The PDK used here is ASAP7 with modified .lib files: the timing, capacitance and power values were changed, while the .lef, .gds and wire RC files are unchanged. All results below are for the modified .lib, and differ from what the original PDK gives.

## src/rtl/dff_pipe.sv

```systemverilog
// dff_pipe: N-stage enabled register pipeline with a valid-bit chain,
// synchronous clear and a registered occupancy counter.
//
// Ports:
//   i_clk    rising-edge clock
//   i_rst_n  asynchronous active-low reset
//   i_clr    synchronous clear (wins over i_en)
//   i_en     advance enable; low holds every stage
//   i_valid  valid qualifier for i_data
//   i_data   stage-0 input data
//   o_data   last-stage data
//   o_valid  last-stage valid
//   o_taps   all stage data; bits [D*(k+1)-1 : D*k] = stage k
//   o_vtaps  per-stage valid bits; bit k = stage k
//   o_cnt    number of valid stages, 0..N
//   o_full   high when o_cnt == N
module dff_pipe #(
  parameter int unsigned D       = 16,
  parameter int unsigned N       = 4,
  parameter logic [D-1:0] RST_VAL = '0
) (
  input  logic                     i_clk,
  input  logic                     i_rst_n,
  input  logic                     i_clr,
  input  logic                     i_en,
  input  logic                     i_valid,
  input  logic [D-1:0]             i_data,
  output logic [D-1:0]             o_data,
  output logic                     o_valid,
  output logic [D*N-1:0]           o_taps,
  output logic [N-1:0]             o_vtaps,
  output logic [$clog2(N+1)-1:0]   o_cnt,
  output logic                     o_full
);

  localparam int unsigned CW = $clog2(N + 1);

  logic [D-1:0]  data_q [N];
  logic [N-1:0]  valid_q;
  logic [CW-1:0] cnt_q;
  logic          full_q;
  logic [CW-1:0] cnt_nxt_c;

  // Stage 0 captures the inputs.
  always_ff @(posedge i_clk or negedge i_rst_n) begin
    if (!i_rst_n) begin
      data_q[0]  <= RST_VAL;
      valid_q[0] <= 1'b0;
    end else if (i_clr) begin
      data_q[0]  <= RST_VAL;
      valid_q[0] <= 1'b0;
    end else if (i_en) begin
      data_q[0]  <= i_data;
      valid_q[0] <= i_valid;
    end
  end

  // Stages 1..N-1 shift from their predecessor; data moves even when invalid.
  for (genvar k = 1; k < N; k++) begin : g_stage
    always_ff @(posedge i_clk or negedge i_rst_n) begin
      if (!i_rst_n) begin
        data_q[k]  <= RST_VAL;
        valid_q[k] <= 1'b0;
      end else if (i_clr) begin
        data_q[k]  <= RST_VAL;
        valid_q[k] <= 1'b0;
      end else if (i_en) begin
        data_q[k]  <= data_q[k-1];
        valid_q[k] <= valid_q[k-1];
      end
    end
  end

  // Occupancy delta: +1 on entry, -1 on exit, unchanged when both or neither.
  always_comb begin
    cnt_nxt_c = cnt_q;
    if (i_valid && !valid_q[N-1]) begin
      cnt_nxt_c = cnt_q + CW'(1);
    end else if (!i_valid && valid_q[N-1]) begin
      cnt_nxt_c = cnt_q - CW'(1);
    end
  end

  // Counter and full flag, updated together so they stay coincident.
  always_ff @(posedge i_clk or negedge i_rst_n) begin
    if (!i_rst_n) begin
      cnt_q  <= '0;
      full_q <= 1'b0;
    end else if (i_clr) begin
      cnt_q  <= '0;
      full_q <= 1'b0;
    end else if (i_en) begin
      cnt_q  <= cnt_nxt_c;
      full_q <= (cnt_nxt_c == CW'(N));
    end
  end

  // Flatten stage registers onto the tap bus.
  for (genvar k = 0; k < N; k++) begin : g_taps
    assign o_taps[D*k +: D] = data_q[k];
  end

  assign o_data  = data_q[N-1];
  assign o_valid = valid_q[N-1];
  assign o_vtaps = valid_q;
  assign o_cnt   = cnt_q;
  assign o_full  = full_q;

  // The counter must always agree with the valid chain.
  a_cnt_popcount : assert property (@(posedge i_clk) disable iff (!i_rst_n)
    cnt_q == CW'($countones(valid_q)));
  a_full_match : assert property (@(posedge i_clk) disable iff (!i_rst_n)
    full_q == (cnt_q == CW'(N)));

endmodule

```

## config.mk

```make
export PLATFORM = asap7
export DESIGN_NAME = dff_pipe
export DESIGN_NICKNAME = d
export VERILOG_FILES = /design/src/rtl/dff_pipe.sv
export SDC_FILE = /design/constraint.sdc
export NUM_CORES = 1
export LEC_CHECK = 0
export BUFFER_PORTS_ARGS = -buffer_cell BUFx4_ASAP7_75t_R
export CELL_PAD_IN_SITES_DETAIL_PLACEMENT = 2
export CELL_PAD_IN_SITES_GLOBAL_PLACEMENT = 2
export CORE_MARGIN = 1
export CORE_UTILIZATION = 34
export CORNER = TC
export CTS_CLUSTER_SIZE = 14
export DETAILED_ROUTE_END_ITERATION = 8
export PLACE_DENSITY_LB_ADDON = 0.1
export SLEW_MARGIN = 20
export SYNTH_ARGS = -nofsm -noshare
export SYNTH_HDL_FRONTEND = slang
export SYNTH_SLANG_ARGS = --single-unit
export TC_NLDM_LIB_FILES = /design/modified/asap7sc7p5t_AO_RVT_TT_nldm_211120.lib /design/modified/asap7sc7p5t_INVBUF_RVT_TT_nldm_220122.lib /design/modified/asap7sc7p5t_OA_RVT_TT_nldm_211120.lib /design/modified/asap7sc7p5t_SIMPLE_RVT_TT_nldm_211120.lib /design/modified/asap7sc7p5t_SEQ_RVT_TT_nldm_220123.lib
```

## constraint.sdc

```tcl
# times in ps, capacitances in fF
create_clock -name i_clk -period 200 [get_ports i_clk]
set_input_delay 10 -clock i_clk [delete_from_list [all_inputs] [get_ports i_clk]]
set_output_delay 10 -clock i_clk [all_outputs]
set_load 5 [all_outputs]
```

## asap7_excerpts/config.mk

```make
# Some lines of asap7/config.mk
# The design's config.mk overrides what is set with ?=.
export DONT_USE_CELLS          = *x1p*_ASAP7* *xp*_ASAP7*
export DONT_USE_CELLS          += SDF* ICG*
export IO_PLACER_H             ?= M4
export IO_PLACER_V             ?= M5
export PLACE_DENSITY ?= 0.60
export MIN_ROUTING_LAYER       ?= M2
export MIN_CLK_ROUTING_LAYER   ?= M4
export MAX_ROUTING_LAYER       ?= M7
```

## asap7_excerpts/tech.lef

```lef
# Some lines of asap7/lef/asap7_tech_1x_201209.lef
LAYER M2
  TYPE ROUTING ;
  DIRECTION HORIZONTAL ;
  WIDTH 0.018 ;
  PITCH 0.045 0.036 ;
END M2
LAYER M3
  TYPE ROUTING ;
  DIRECTION VERTICAL ;
  PITCH 0.036 ;
  WIDTH 0.018 ;
END M3
LAYER M4
  TYPE ROUTING ;
  DIRECTION HORIZONTAL ;
  PITCH 0.048 ;
  WIDTH 0.024 ;
END M4
LAYER M5
  TYPE ROUTING ;
  DIRECTION VERTICAL ;
  PITCH 0.048 ;
  WIDTH 0.024 ;
END M5
LAYER M6
  TYPE ROUTING ;
  DIRECTION HORIZONTAL ;
  PITCH 0.064 ;
  WIDTH 0.032 ;
END M6
LAYER M7
  TYPE ROUTING ;
  DIRECTION VERTICAL ;
  PITCH 0.064 ;
  WIDTH 0.032 ;
  TYPE ROUTING ;
  DIRECTION VERTICAL ;
END M7
# Some lines of asap7/lef/asap7sc7p5t_28_R_1x_220121a.lef
SITE asap7sc7p5t
  CLASS CORE ;
  SIZE 0.054 BY 0.270 ;
END asap7sc7p5t
```

## asap7_excerpts/setRC.tcl

```tcl
# Some lines of asap7/setRC.tcl
# kohm/um and fF/um, for estimates until the routed wires are extracted.
set_layer_rc -layer M2 -resistance 4.62311E-02 -capacitance 1.84542E-01
set_layer_rc -layer M3 -resistance 3.63251E-02 -capacitance 1.53955E-01
set_layer_rc -layer M4 -resistance 2.03083E-02 -capacitance 1.89434E-01
set_layer_rc -layer M5 -resistance 1.93005E-02 -capacitance 1.71593E-01
set_layer_rc -layer M6 -resistance 1.18619E-02 -capacitance 1.76146E-01
set_layer_rc -layer M7 -resistance 1.25311E-02 -capacitance 1.47030E-01
set_wire_rc -signal -resistance 3.23151E-02 -capacitance 1.73323E-01
set_wire_rc -clock -resistance 5.13971E-02 -capacitance 1.44549E-01
```

## asap7_excerpts/modified/cells.lib

```liberty
/* Modified .lib (not the original ASAP7 values) */
/* An excerpt, not the whole library; the values are the modified ones that the flow read. It holds,
   for a selection of cell families, the type with the most total area after synthesis of run 1.
   Some cells of the worst setup path after synthesis of run 1 are included. Delay tables are given
   for some arcs of that path, cut to the rows and columns near its slews and loads. Where several
   tables fit an arc's edges, the slowest sets its delay; tables that set no delay on this path are
   left out. Further tables are examples, with their first few index points only. All files have the
   units and conditions of the first. Other cells, attributes and tables are omitted. */
/* /design/modified/asap7sc7p5t_AO_RVT_TT_nldm_211120.lib (modified) */
library (asap7sc7p5t_AO_RVT_TT_nldm_211120) {
  delay_model : table_lookup;
  capacitive_load_unit (1,ff);
  leakage_power_unit : "1pW";
  time_unit : "1ps";
  voltage_unit : "1V";
  input_threshold_pct_fall : 50;
  input_threshold_pct_rise : 50;
  nom_voltage : 0.7;
  output_threshold_pct_fall : 50;
  output_threshold_pct_rise : 50;
  slew_lower_threshold_pct_fall : 10;
  slew_lower_threshold_pct_rise : 10;
  slew_upper_threshold_pct_fall : 90;
  slew_upper_threshold_pct_rise : 90;
  lu_table_template (delay_template_7x7_x1) {
    variable_1 : input_net_transition;
    variable_2 : total_output_net_capacitance;
  }
  cell (AO32x1_ASAP7_75t_R) {
    area : 0.11664;
    leakage_power () {
      value : 54.7161;
    }
    pin (Y) {
      direction : output;
      function : "(A1 * A2 * A3) + (B1 * B2)";
      max_capacitance : 46.08;
      timing () {
        related_pin : "B2";
        timing_sense : positive_unate;
        timing_type : combinational;
        when : "(A1 * A2 * !A3 * B1)";
        cell_rise (delay_template_7x7_x1) {
          index_1 ("5, 10");
          index_2 ("0.72, 1.44, 2.88");
          values ( \
            "19.0651, 22.3789, 27.988", \
            "20.0079, 23.3283, 28.9283" \
          );
        }
      }
    }
    pin (A1) {
      direction : input;
      capacitance : 0.396895;
    }
    pin (A2) {
      direction : input;
      capacitance : 0.329329;
    }
    pin (A3) {
      direction : input;
      capacitance : 0.367608;
    }
    pin (B1) {
      direction : input;
      capacitance : 0.35001;
    }
    pin (B2) {
      direction : input;
      capacitance : 0.316895;
    }
  }
}
/* /design/modified/asap7sc7p5t_INVBUF_RVT_TT_nldm_220122.lib (modified) */
library (asap7sc7p5t_INVBUF_RVT_TT_nldm_211120) {
  lu_table_template (delay_template_7x7_x1) {
    variable_1 : input_net_transition;
    variable_2 : total_output_net_capacitance;
  }
  cell (BUFx2_ASAP7_75t_R) {
    area : 0.0729;
    leakage_power () {
      value : 80.4913;
    }
    pin (Y) {
      direction : output;
      function : "A";
      max_capacitance : 92.16;
    }
    pin (A) {
      direction : input;
      capacitance : 0.534279;
    }
  }
  cell (BUFx6f_ASAP7_75t_R) {
    area : 0.1458;
    pin (Y) {
      direction : output;
      function : "A";
      max_capacitance : 184.32;
      timing () {
        related_pin : "A";
        timing_sense : positive_unate;
        timing_type : combinational;
        cell_rise (delay_template_7x7_x1) {
          index_1 ("10, 20");
          index_2 ("2.88, 5.76, 11.52");
          values ( \
            "16.7483, 19.2131, 23.5569", \
            "20.12, 22.5748, 26.9006" \
          );
        }
      }
    }
    pin (A) {
      direction : input;
      capacitance : 1.20287;
    }
  }
  cell (INVx1_ASAP7_75t_R) {
    area : 0.04374;
    leakage_power () {
      value : 32.23;
    }
    pin (Y) {
      direction : output;
      function : "!A";
      max_capacitance : 46.08;
      timing () {
        related_pin : "A";
        timing_sense : negative_unate;
        timing_type : combinational;
        cell_rise (delay_template_7x7_x1) {
          index_1 ("5, 10, 20");
          index_2 ("0.72, 1.44, 2.88");
          values ( \
            "4.21336, 6.00316, 9.50105", \
            "5.30661, 7.0857, 10.5609", \
            "7.07185, 9.31385, 12.9104" \
          );
        }
      }
    }
    pin (A) {
      direction : input;
      capacitance : 0.644725;
    }
  }
}
/* /design/modified/asap7sc7p5t_OA_RVT_TT_nldm_211120.lib (modified) */
library (asap7sc7p5t_OA_RVT_TT_nldm_211120) {
  lu_table_template (delay_template_7x7_x1) {
    variable_1 : input_net_transition;
    variable_2 : total_output_net_capacitance;
  }
  power_lut_template (power_template_7x7_x1) {
    variable_1 : input_transition_time;
    variable_2 : total_output_net_capacitance;
  }
  cell (OA211x2_ASAP7_75t_R) {
    area : 0.11664;
    leakage_power () {
      value : 82.3919;
    }
    pin (Y) {
      direction : output;
      function : "(A1 * B * C) + (A2 * B * C)";
      max_capacitance : 92.16;
      timing () {
        related_pin : "A1";
        timing_sense : positive_unate;
        timing_type : combinational;
        cell_rise (delay_template_7x7_x1) {
          index_1 ("5, 10");
          index_2 ("1.44, 2.88");
          values ( \
            "22.4023, 25.9675", \
            "23.6022, 27.1719" \
          );
        }
      }
      internal_power () {
        related_pin : "C";
        when : "(!A1 * A2 * B)";
        rise_power (power_template_7x7_x1) {
          index_1 ("5, 10");
          index_2 ("1.44, 2.88");
          values ( \
            "0.182451, 0.188444", \
            "0.18054, 0.186668" \
          );
        }
      }
    }
    pin (A1) {
      direction : input;
      capacitance : 0.488092;
    }
    pin (A2) {
      direction : input;
      capacitance : 0.516908;
    }
    pin (B) {
      direction : input;
      capacitance : 0.393812;
    }
    pin (C) {
      direction : input;
      capacitance : 0.404454;
    }
  }
}
/* /design/modified/asap7sc7p5t_SIMPLE_RVT_TT_nldm_211120.lib (modified) */
library (asap7sc7p5t_SIMPLE_RVT_TT_nldm_211120) {
  lu_table_template (delay_template_7x7_x1) {
    variable_1 : input_net_transition;
    variable_2 : total_output_net_capacitance;
  }
  power_lut_template (power_template_7x7_x1) {
    variable_1 : input_transition_time;
    variable_2 : total_output_net_capacitance;
  }
  cell (AND3x1_ASAP7_75t_R) {
    area : 0.08748;
    pin (Y) {
      direction : output;
      function : "(A * B * C)";
      max_capacitance : 46.08;
      timing () {
        related_pin : "C";
        timing_sense : positive_unate;
        timing_type : combinational;
        cell_rise (delay_template_7x7_x1) {
          index_1 ("5, 10, 20, 40");
          index_2 ("0.72, 1.44, 2.88");
          values ( \
            "16.3111, 18.9352, 23.4636", \
            "16.9991, 19.6187, 24.1415", \
            "18.2251, 20.8378, 25.3497", \
            "20.2564, 22.9333, 27.5129" \
          );
        }
      }
    }
    pin (A) {
      direction : input;
      capacitance : 0.62514;
    }
    pin (B) {
      direction : input;
      capacitance : 0.586196;
    }
    pin (C) {
      direction : input;
      capacitance : 0.585427;
    }
  }
  cell (AND4x2_ASAP7_75t_R) {
    area : 0.11664;
    leakage_power () {
      value : 67.8677;
    }
    pin (Y) {
      direction : output;
      function : "(A * B * C * D)";
      max_capacitance : 92.16;
    }
    pin (A) {
      direction : input;
      capacitance : 0.629748;
    }
    pin (B) {
      direction : input;
      capacitance : 0.584224;
    }
    pin (C) {
      direction : input;
      capacitance : 0.581604;
    }
    pin (D) {
      direction : input;
      capacitance : 0.599765;
    }
  }
  cell (NAND2x1_ASAP7_75t_R) {
    area : 0.08748;
    leakage_power () {
      value : 62.9525;
    }
    pin (Y) {
      direction : output;
      function : "(!A) + (!B)";
      max_capacitance : 46.08;
      timing () {
        related_pin : "A";
        timing_sense : negative_unate;
        timing_type : combinational;
        cell_rise (delay_template_7x7_x1) {
          index_1 ("5, 10, 20");
          index_2 ("0.72, 1.44");
          values ( \
            "8.09414, 10.4062", \
            "9.43215, 11.8201", \
            "12.2855, 14.6285" \
          );
        }
      }
      internal_power () {
        related_pin : "B";
        rise_power (power_template_7x7_x1) {
          index_1 ("5, 10");
          index_2 ("0.72, 1.44, 2.88");
          values ( \
            "0.205529, 0.213704, 0.220326", \
            "0.197443, 0.203849, 0.211258" \
          );
        }
      }
    }
    pin (A) {
      direction : input;
      capacitance : 0.910968;
    }
    pin (B) {
      direction : input;
      capacitance : 0.911105;
    }
  }
  cell (NOR2x1_ASAP7_75t_R) {
    area : 0.08748;
    leakage_power () {
      value : 55.8027;
    }
    pin (Y) {
      direction : output;
      function : "(!A * !B)";
      max_capacitance : 46.08;
      timing () {
        related_pin : "A";
        timing_sense : negative_unate;
        timing_type : combinational;
        cell_rise (delay_template_7x7_x1) {
          index_1 ("5, 10");
          index_2 ("0.72, 1.44, 2.88");
          values ( \
            "6.07748, 7.91469, 11.534", \
            "7.06208, 8.91379, 12.5519" \
          );
        }
      }
    }
    pin (A) {
      direction : input;
      capacitance : 1.1816;
    }
    pin (B) {
      direction : input;
      capacitance : 1.20027;
    }
  }
  cell (OR3x1_ASAP7_75t_R) {
    area : 0.08748;
    leakage_power () {
      value : 37.5389;
    }
    pin (Y) {
      direction : output;
      function : "(A) + (B) + (C)";
      max_capacitance : 46.08;
      timing () {
        related_pin : "C";
        timing_sense : positive_unate;
        timing_type : combinational;
        cell_rise (delay_template_7x7_x1) {
          index_1 ("5, 10");
          index_2 ("0.72, 1.44");
          values ( \
            "9.12339, 11.1141", \
            "10.2489, 12.2618" \
          );
        }
      }
    }
    pin (A) {
      direction : input;
      capacitance : 0.668405;
    }
    pin (B) {
      direction : input;
      capacitance : 0.62496;
    }
    pin (C) {
      direction : input;
      capacitance : 0.625283;
    }
  }
  cell (TIEHIx1_ASAP7_75t_R) {
    area : 0.04374;
    leakage_power () {
      value : 0.569941;
    }
    pin (H) {
      direction : output;
      function : "1";
    }
  }
  cell (XNOR2x1_ASAP7_75t_R) {
    area : 0.17496;
    pin (Y) {
      direction : output;
      function : "(A * B) + (!A * !B)";
      max_capacitance : 46.08;
      timing () {
        related_pin : "A";
        timing_sense : positive_unate;
        timing_type : combinational;
        when : "B";
        cell_rise (delay_template_7x7_x1) {
          index_1 ("5, 10, 20, 40");
          index_2 ("0.72, 1.44");
          values ( \
            "18.6791, 20.7848", \
            "20.0702, 22.0833", \
            "23.1038, 25.1068", \
            "28.1535, 30.3117" \
          );
        }
      }
    }
    pin (A) {
      direction : input;
      capacitance : 1.45878;
    }
    pin (B) {
      direction : input;
      capacitance : 1.4557;
    }
  }
  cell (XNOR2x2_ASAP7_75t_R) {
    area : 0.16038;
    leakage_power () {
      value : 115.903;
    }
    pin (Y) {
      direction : output;
      function : "(A * B) + (!A * !B)";
      max_capacitance : 92.16;
    }
    pin (A) {
      direction : input;
      capacitance : 0.933749;
    }
    pin (B) {
      direction : input;
      capacitance : 0.902734;
    }
  }
}
/* /design/modified/asap7sc7p5t_SEQ_RVT_TT_nldm_220123.lib (modified) */
library (asap7sc7p5t_SEQ_RVT_TT_nldm_220123) {
  lu_table_template (delay_template_7x7) {
    variable_1 : input_net_transition;
    variable_2 : total_output_net_capacitance;
  }
  power_lut_template (passive_power_template_7x1) {
    variable_1 : input_transition_time;
  }
  cell (DFFASRHQNx1_ASAP7_75t_R) {
    area : 0.37908;
    leakage_power () {
      value : 216.416;
    }
    pin (QN) {
      direction : output;
      function : "IQN";
      max_capacitance : 46.08;
      timing () {
        related_pin : "CLK";
        timing_sense : non_unate;
        timing_type : rising_edge;
        cell_rise (delay_template_7x7) {
          index_1 ("5, 10");
          index_2 ("0.72, 1.44, 2.88");
          values ( \
            "40.0031, 44.0486, 50.7012", \
            "41.3483, 45.3926, 52.0497" \
          );
        }
      }
    }
    pin (CLK) {
      direction : input;
      capacitance : 0.416609;
      internal_power () {
        when : "(!D * !RESETN * !SETN * !QN)";
        rise_power (passive_power_template_7x1) {
          index_1 ("5, 10, 20");
          values ( \
            "0.307066, 0.303724, 0.298112" \
          );
        }
      }
    }
    pin (D) {
      direction : input;
      capacitance : 0.505511;
    }
    pin (RESETN) {
      direction : input;
      capacitance : 0.665811;
    }
    pin (SETN) {
      direction : input;
      capacitance : 0.971505;
    }
    ff (IQN,IQNN) {
      clear : "!SETN";
      clocked_on : "CLK";
      next_state : "!D";
      preset : "!RESETN";
    }
  }
}
```

Results with the modified .lib:
# Use of the excerpt's cells after synthesis of run 1
[synth_cells_by_type] cell_type="DFFASRHQNx1" count=72 total_area_um2=27.294
[synth_cells_by_type] cell_type="OA211x2" count=68 total_area_um2=7.932
[synth_cells_by_type] cell_type="NAND2x1" count=68 total_area_um2=5.949
[synth_cells_by_type] cell_type="INVx1" count=72 total_area_um2=3.149
[synth_cells_by_type] cell_type="BUFx2" count=37 total_area_um2=2.697
[synth_cells_by_type] cell_type="XNOR2x2" count=3 total_area_um2=0.481
[synth_cells_by_type] cell_type="AND4x2" count=3 total_area_um2=0.350
[synth_cells_by_type] cell_type="XNOR2x1" count=2 total_area_um2=0.350
[synth_cells_by_type] cell_type="AND3x1" count=3 total_area_um2=0.262
[synth_cells_by_type] cell_type="OR3x1" count=3 total_area_um2=0.262
[synth_cells_by_type] cell_type="BUFx6f" count=1 total_area_um2=0.146
[synth_cells_by_type] cell_type="AO32x1" count=1 total_area_um2=0.117
[synth_cells_by_type] cell_type="NOR2x1" count=1 total_area_um2=0.087
[synth_cells_by_type] cell_type="TIEHIx1" count=1 total_area_um2=0.044
[synth_cells_by_type] cell_type="types not in the excerpt (7)" count=12 total_area_um2=1.064
[synth_cells_by_type] cell_type="all cells" count=347 total_area_um2=50.184

# Worst setup path after synthesis of run 1, arc by arc
# Ideal clock, no wire load.
[synth_launch] path_kind="reg2reg" launch_clock_arrival_ps=0.0
[synth_path_arcs] cell_type="DFFASRHQNx1" pins="CLK->QN" edges="rise->rise" input_transition_ps=0.0 load_cap_fF=1.20 arc_delay_ps=41.4 t_out_ps=41.4
[synth_path_arcs] cell_type="BUFx6f" pins="A->Y" edges="rise->rise" input_transition_ps=18.7 load_cap_fF=7.75 arc_delay_ps=23.6 t_out_ps=65.0
[synth_path_arcs] cell_type="XNOR2x1" pins="A->Y" edges="rise->rise" input_transition_ps=16.1 load_cap_fF=0.59 arc_delay_ps=21.5 t_out_ps=86.5
[synth_path_arcs] cell_type="AND3x1" pins="C->Y" edges="rise->rise" input_transition_ps=14.2 load_cap_fF=0.61 arc_delay_ps=17.1 t_out_ps=103.6
[synth_path_arcs] cell_type="OR3x1" pins="C->Y" edges="rise->rise" input_transition_ps=8.5 load_cap_fF=0.59 arc_delay_ps=9.5 t_out_ps=113.2
[synth_path_arcs] cell_type="AND3x1" pins="C->Y" edges="rise->rise" input_transition_ps=5.6 load_cap_fF=0.32 arc_delay_ps=14.9 t_out_ps=128.1
[synth_path_arcs] cell_type="AO32x1" pins="B2->Y" edges="rise->rise" input_transition_ps=6.9 load_cap_fF=0.63 arc_delay_ps=19.0 t_out_ps=147.1
[synth_path_arcs] cell_type="BUFx3" pins="A->Y" edges="rise->rise" input_transition_ps=11.0 load_cap_fF=0.51 arc_delay_ps=16.2 t_out_ps=163.3
[synth_path_end] t_arrival_ps=163.3 t_required_ps=185.6 slack_ps=22.3

Results with the modified .lib:
==> flow_metrics.tcl, run 1 <==
set metrics [dict create \
    setup_ws_ps 9.724 \
    min_period_ps 190.3 \
    timing.rr.start "o_cnt[0]" \
    grtUsageTotal 0.07647 \
    core_area_um2 143.7 \
    period_share 0.9514 \
    drtIter0Drc 117 \
    syn_area_um2 50.18 \
    finalSetupViolations 0 \
    routabilityCongestion 0.5239 \
    crit_end "o_cnt[0]" \
    synth-adder-area-share 0 \
    synthSimpleGateAreaFrac 0.1412 \
    clkSlewWorstSetupHoldPaths_ps 22 \
    numPortBuffers 109 \
    grt_pass1_vias 3736 \
    mostFrequentLayoutCells "BUFx4, INVx1, DFFASRHQNx1, TIEHIx1" \
    ant_nets 0 \
    postCtsResizedCells 0 \
    cp.arrival_ps 180 \
    wl_per_cell_um 1.889 \
    max-cap-violations 0 \
    synth_cells 347 \
    fill_cells 950 \
    tritoncts "done" \
    clk_latency_ps 63 \
    fp.dieH_um 14.15 \
    syn_area_per_cell_um2 0.1446 \
    start_util 0.3492 \
    failed_checks "negative hold slack" \
    yosys_warnings 1 \
    route.detailed.drc 0 \
    leakage_nw 31.03 \
    grt_max_degree 73 \
    layout_commonest_cell "BUFx4" \
    reg2reg_to "o_full" \
    drive_gt1_frac 0.4569 \
    cts_sinks 72 \
    wl_um 1196 \
    vias_per_cell 5.888 \
    htreeDepth 3 \
    relSlewSlack 0.4786 \
    dieArea_um2 200.2 \
    pre_cts_slack_ps 18.07 \
    ys_seq_area_frac 0.5439 \
    ys_types 21 \
    startpoint_type "register" \
    synth_comb_area_leader "compound AO/OA/AOI/OAI gates" \
    hold_violations 4 \
    rrSetupSlack_ps 15 \
    dpl.hpwl_um 819.9 \
    num_antenna_cells 0 \
    die_w_um 14.15 \
    overflow 0 \
    fin_worst_skew_ps 3.479 \
    crit_required_ps 190 \
    slew_violations 0 \
    holdWs_ps -1.129 \
    cts_inserted_buffers 9 \
    startpoint "o_cnt[0]" \
    synth-xor-area-share 0.01656 \
    placementRows 44 \
    max_freq_ghz 5.256 \
    cts_root_buffer "BUFx4" \
    fin_tns_setup_ps 0 \
    final_net_count 561 \
    first_pass_iters 3 \
    area_growth_pct 37.51 \
    grt_pass1_wl_um 1897 \
    status "finished with violations" \
    cts.hold.buffers_added 36 \
    ioPinCount 110 \
    cts_buffer_depth 2 \
    vias 3727 \
    cp_max_fo 7 \
    synth-compound-area-share 0.1685 \
    tightest_slew_ps 166.8 \
    r2r_cells 5 \
    postCtsSetupBuffers 0 \
    synth-seq-cells 72 \
    power_density_mw_per_mm2 13080 \
    peakVddDrop_mv 3.618 \
    hp-class "primary input to asynchronous set/reset pin" \
    rsz0062_at_grt "no" \
    crit_path_end_kind "output port" \
    crit_type "register to output port" \
]
[metal layers]
metal | track usage | wire length, um | up-vias
M6 | 0 | 0 | 0
M5 | 0.03132 | 55 | 0
M7 | 0 | 0 | -
M4 | 0.03726 | 121 | 62
M2 | 0.1599 | 458 | 2070
M3 | 0.1485 | 561 | 201
M1 | - | - | 1394
[registers in the layout (all words and copies together), names as in the netlist]
name	count
o_cnt	3
o_data	16
o_full	1
o_taps	48
o_valid	1
o_vtaps	3
[cell usage after synthesis, drive strengths merged]
library cell	instances	area [um^2]
INV	75	3.368
DFFASRHQN	72	27.29
NAND2	68	5.949
OA211	68	7.932
BUF	41	3.106
XNOR2	5	0.8311
AND3	3	0.2624
AND4	3	0.3499
OR3	3	0.2624
AND2	2	0.1750
OA21	2	0.2041
AO21	1	0.08748
AO32	1	0.1166
AOI21	1	0.1166
NOR2	1	0.08748
TIEHI	1	0.04374
[per-stage QoR]
stage,area [um^2],instances,util,power (mW)
2_1_floorplan,53.29,418,-,0.5632
3_3_place_gp,64.78,581,0.4508,0.6416
3_5_place_dp,64.78,581,0.4508,0.6445
4_1_cts,69.01,633,0.4802,0.9110
5_1_grt,69.01,633,0.4802,0.9395
6_report,69.01,633,0.4802,0.9029
[critical path: stages, from the launching register on]
cell and delay [ps]:
DFFASRHQNx1 75, INVx5 8, BUFx4 32
[worst min path at each step]
stage	depth (start not counted)	slack (ps)	endpoint
after CTS	2	2	o_taps[3]
after floorplan	0	-7	o_cnt[0]
after global placement	2	51	o_taps[5]
final	2	-1	o_taps[4]
after detailed placement	2	51	o_taps[5]
after global routing	2	2	o_taps[4]
[kinds of logic (layout without fill, tap and decap cells)]
group | Yosys count | count (layout)
AOI/OAI and AO/OA | 73 | 73
xor gates and xnor gates | 5 | 5
buffers and inverters | 116 | 243
DFF | 72 | 72
other | 1 | 72
and+or+nand+nor | 80 | 80
[report_power, final]
part           internal (mW)  switching [mW]
Clock                  0.121           0.137
Combinational          0.116           0.144
Sequential             0.363          0.0224
Total                  0.600           0.303
[layout make-up]
type / instances / area (um^2) / share of cell area
Clock inverter: 3 / 0.1895 / 0.002747
Tie cell: 72 / 3.149 / 0.04564
Timing Repair Buffer: 152 / 14.65 / 0.2123
Sequential cell: 72 / 27.29 / 0.3955
Tap cell: 88 / 2.566 / 0.03719
Clock buffer: 13 / 1.414 / 0.02049
Multi-Input combinational cell: 158 / 16.37 / 0.2373
Inverter: 75 / 3.368 / 0.04881
(Power assumes the default switching activity.)
==> inputs of run 2 (changes only) <==
Settings changed: HOLD_SLACK_MARGIN set to 12.0.
Results with the modified .lib:
==> run 2 against run 1 <==
- the flow now finishes without violations
- sequential power hardly changed
- critical path type unchanged
- critical path depth stayed put
- design area is 1.4% higher
==> flow_metrics.tcl, run 2 (synthesis gave the netlist of run 1 again) <==
set metrics [dict create \
    wl_m2_um 478 \
    mostFrequentLayoutCells "BUFx4, INVx1, DFFASRHQNx1, TIEHIx1" \
    start_util 0.3492 \
    fin_util 0.4870 \
    route.detailed.drc 0 \
    grt_pass1_wl_um 2003 \
    max-cap-violations 0 \
    die_w_um 14.15 \
    clkSlewWorstSetupHoldPaths_ps 23 \
    wl_per_cell_um 1.980 \
    cp.arrival_ps 179 \
    grt_max_degree 73 \
    crit_path_end_kind "output port" \
    max_freq_ghz 5.281 \
    cts_root_buffer "BUFx4" \
    vias 3848 \
    clk_latency_ps 64 \
    power_density_mw_per_mm2 13010 \
    vias_per_cell 5.966 \
    crit_type "register to output port" \
    route.m3.wl_um 608 \
    final_net_count 573 \
    tritoncts "done" \
    num_antenna_cells 0 \
    postCtsSetupBuffers 0 \
    relSlewSlack 0.6198 \
    crit_chain "INVx5 -> BUFx4" \
    fp.dieH_um 14.15 \
    largest_reg_flops 48 \
    cts.hold.buffers_added 47 \
    core_area_um2 143.7 \
    cts_buffer_depth 2 \
    dpl.hpwl_um 819.9 \
    rsz0062_at_grt "no" \
    ioPinCount 110 \
    startpoint_type "register" \
    area_growth_pct 39.45 \
    critical-path-slowest-cell "DFFASRHQNx1" \
    fin_tns_setup_ps 0 \
    htreeDepth 3 \
    hp-class "primary input to register" \
    peakVddDrop_mv 3.548 \
    grtUsageTotal 0.08141 \
    cp_max_fo 7 \
    grt_pass1_vias 3825 \
    holdWs_ps 17.60 \
    wl_um 1277 \
    first_pass_iters 3 \
    leakage_nw 31.68 \
    numPortBuffers 109 \
    status "finished clean" \
    fin_worst_skew_ps 3.938 \
    dr_wl_m4_um 134 \
    cts_sinks 72 \
    layout_commonest_cell "BUFx4" \
    cts_inserted_buffers 9 \
    worst_path_dominant_cell_family "flip-flops" \
    tightest_slew_ps 121.7 \
    drtIter0Drc 96 \
    ant_nets 0 \
    placementRows 44 \
    finalSetupViolations 0 \
    overflow 0 \
    slew_violations 0 \
    dieArea_um2 200.2 \
    period_share 0.9468 \
    routabilityCongestion 0.5239 \
    crit_required_ps 190 \
    crit_path_max_incr_delay_ps 75 \
    drive_gt1_frac 0.4686 \
    worst-path-buf-inv 2 \
    hold_violations 0 \
    min_period_ps 189.4 \
]
[run 2: cell types whose count changed in the layout (fill, tap and decap cells not counted), sizes merged]
cell  before  now
BUF      165  177
[run 2: final cells by class]
cell class	count	area, um^2
tie cells	72	3.149
clock buffers	13	1.414
clock inverters	3	0.1895
repair buffers	164	15.63
multi-input cells	158	16.37
well taps	88	2.566
inverters	75	3.368
fillers	961	73.72
flip-flops and latches	72	27.29
[run 2: path summary, 6_finish.rpt]
kind | from | to | slack (ps) | cells after the start
min | i_data[15] | o_taps[15] | 18 | 4
max reg2reg | o_cnt[0] | o_full | 16 | 5
min in group asynchronous | i_rst_n | o_taps[5] | 27 | 5
max in group asynchronous | i_rst_n | o_taps[41] | 127 | 5
min reg2reg | o_full | o_full | 56 | 2
max | o_cnt[0] | o_cnt[0] | 11 | 2
[run 2: where the power goes]
| part | total [mW] | switching (mW) | internal [mW] | leakage (nW) |
|---|---|---|---|---|
| Sequential | 0.386 | 0.0226 | 0.363 | 8.44 |
| Clock | 0.259 | 0.138 | 0.121 | 1.11 |
| Combinational | 0.266 | 0.146 | 0.119 | 22.1 |
| Total | 0.911 | 0.307 | 0.603 | 31.7 |
[run 2: stage by stage]
step | power, mW | setup slack, ps | cells | cell area, um^2
floorplan | 0.5632 | 22.31 | 418 | 53.29
global placement | 0.6416 | 21.09 | 581 | 64.78
detailed placement | 0.6445 | 18.07 | 581 | 64.78
CTS | 0.9155 | 7.701 | 644 | 69.91
global route | 0.9466 | 1.880 | 645 | 69.98
finish | 0.9105 | 10.64 | 645 | 69.98
[run 2: worst min-delay path, cell delays in order]
cell,delay (ps)
BUFx2,15
BUFx4,24
BUFx2,18
OA211x2,25
[run 2: metal layers]
metal  GRT usage  share of wire
M2        0.1689           0.37
M3        0.1613           0.48
M4       0.03827           0.10
M5       0.03216          0.043
M6             0              0
M7             0              0
==> inputs of run 3 (changes only) <==
--- a/config.mk
+++ b/config.mk
@@ -9,4 +9,5 @@
 export CELL_PAD_IN_SITES_DETAIL_PLACEMENT = 2
 export CELL_PAD_IN_SITES_GLOBAL_PLACEMENT = 2
+export CORE_ASPECT_RATIO = 0.6
 export CORE_MARGIN = 1
 export CORE_UTILIZATION = 34
--- a/constraint.sdc
+++ b/constraint.sdc
@@ -3,3 +3,3 @@
 set_input_delay 10 -clock i_clk [delete_from_list [all_inputs] [get_ports i_clk]]
 set_output_delay 10 -clock i_clk [all_outputs]
-set_load 5 [all_outputs]
+set_load 2 [all_outputs]
Results with the modified .lib:
==> run 3 against run 2 <==
- count of clock-buffer cells in the layout stayed put
- global-route usage is 0.43 points lower
- fmax is 4.0% higher
- wire length is 1.3% lower
- critical endpoint is now o_full
- combinational power is 17% lower
- via count is 2.2% lower
- core utilization is 0.71 points lower
- worst setup slack better by 7.2 ps
- non-clock buffer count is 3 lower
- largest cell class unchanged
==> flow_metrics.tcl, run 3 (synthesis gave the netlist of run 1 again) <==
set metrics [dict create \
    status "finished clean" \
    grtUsageTotal 0.07711 \
    fin_util 0.4800 \
    startpoint "o_cnt[0]" \
    peakVddDrop_mv 3.458 \
    reg2reg_to "o_full" \
    timing.rr.start "o_cnt[0]" \
    layout_commonest_cell "BUFx4" \
    hold_violations 0 \
    fin_worst_skew_ps 3.212 \
    wl_um 1260 \
    mostFrequentLayoutCells "BUFx4, INVx1, DFFASRHQNx1, TIEHIx1" \
    critical_path_cell_count 5 \
    dpl.hpwl_um 909.1 \
    cts_inserted_buffers 9 \
    holdWs_ps 17.97 \
    crit_path_end_kind "register" \
    largest_reg_flops 48 \
    drtIter0Drc 112 \
    crit_end "o_full" \
    grt_pass1_wl_um 2004 \
    ioPinCount 110 \
    overflow 0 \
    startpoint_type "register" \
    postCtsSetupBuffers 0 \
    final_net_count 570 \
    worst-path-buf-inv 0 \
    clkSlewWorstSetupHoldPaths_ps 21 \
    clk_latency_ps 62 \
    rrSetupSlack_ps 18 \
    r2r_cells 5 \
    ant_nets 0 \
    hp-class "primary input to register" \
    slew_violations 0 \
    cp_max_fo 7 \
    grt_pass1_vias 3674 \
    max-cap-violations 0 \
    cts_root_buffer "BUFx4" \
    vias_per_cell 6.071 \
    leakage_nw 31.13 \
    max_freq_ghz 5.490 \
    start_util 0.3503 \
    cp_common_cell "AND3x1" \
    dieArea_um2 201.8 \
    period_share 0.9107 \
    wl_per_cell_um 2.032 \
    htreeDepth 3 \
    num_antenna_cells 0 \
    routabilityCongestion 0.5279 \
    worst_path_dominant_cell_family "flip-flops" \
    core_area_um2 143.3 \
    critical-path-slowest-cell "DFFASRHQNx1" \
    first_pass_iters 4 \
    tritoncts "done" \
    fp.dieH_um 11.41 \
    route.detailed.drc 0 \
    relSlewSlack 0.5987 \
    area_growth_pct 37.01 \
    finalSetupViolations 0 \
    fin_tns_setup_ps 0 \
    crit_chain "XNOR2x1 -> AND3x1 -> OR3x1 -> AND3x1 -> AO32x1" \
    cts_buffer_depth 2 \
    numPortBuffers 109 \
    power_density_mw_per_mm2 12210 \
    postCtsResizedCells 0 \
    drive_gt1_frac 0.4638 \
    cts_sinks 72 \
    rsz0062_at_grt "no" \
    setup_ws_ps 17.85 \
    min_period_ps 182.1 \
    die_w_um 17.68 \
    crit_path_max_incr_delay_ps 73 \
    crit_required_ps 250 \
    grt_max_degree 63 \
    vias 3764 \
    tightest_slew_ps 128.4 \
    pre_cts_slack_ps 19.29 \
    crit_type "register to register" \
    placementRows 34 \
    cp.arrival_ps 232 \
]
## run 3: cell types whose count changed in the layout (fill, tap and decap cells not counted), sizes merged
cell and change:
BUF -3, INV -2
## run 3: worst min-delay path, cell delays in order
cell and delay [ps]:
BUFx2 15, BUFx4 24, BUFx2 18, OA211x2 25
## run 3: layer usage
layer  part of all wire  up-vias  wire length, um  global-route usage
M7                    0        -                0                   0
M6                    0        0                0                   0
M5                0.037        0               47             0.02203
M4                0.087       69              110             0.03894
M3                 0.44      183              549              0.1344
M2                 0.44     2102              553              0.1864
M1                    -     1410                -                   -
## run 3: how the worst min path moves through the flow
stage | slack (ps) | depth (start not counted) | start | end
2_1_floorplan | -7 | 0 | i_rst_n | o_cnt[0]
6_report | 18 | 4 | i_data[5] | o_taps[5]
4_1_cts | 16 | 4 | i_data[5] | o_taps[5]
3_5_place_dp | 32 | 1 | i_rst_n | o_taps[18]
5_1_grt | 13 | 4 | i_data[5] | o_taps[5]
3_3_place_gp | 32 | 1 | i_rst_n | o_taps[2]
## run 3: power breakdown
part | switching [mW] | internal, mW | leakage [nW]
sequential | 0.0227 | 0.363 | 8.44
clock | 0.125 | 0.106 | 0.928
combinational | 0.106 | 0.116 | 21.8
total | 0.254 | 0.585 | 31.1
## run 3: metrics by stage
stage	cells	area, um^2	power, mW
after floorplan	418	53.29	0.5232
after global placement	563	64.25	0.6029
after detailed placement	563	64.25	0.6057
after CTS	620	68.76	0.8489
after global routing	620	68.76	0.8752
final	620	68.76	0.8393
## run 3: layout make-up
cell class,count,area [um^2]
Clock buffer,13,1.312
Clock inverter,1,0.05832
Fill cell,985,74.50
Inverter,75,3.368
Multi-Input combinational cell,158,16.37
Sequential cell,72,27.29
Tap cell,68,1.983
Tie cell,72,3.149
Timing Repair Buffer,161,15.22
## run 3: what timing repair did
item,4_1_cts,5_1_grt
endpoints found under the hold margin,51,0
setup endpoints to repair,0,0
hold buffers,43,0
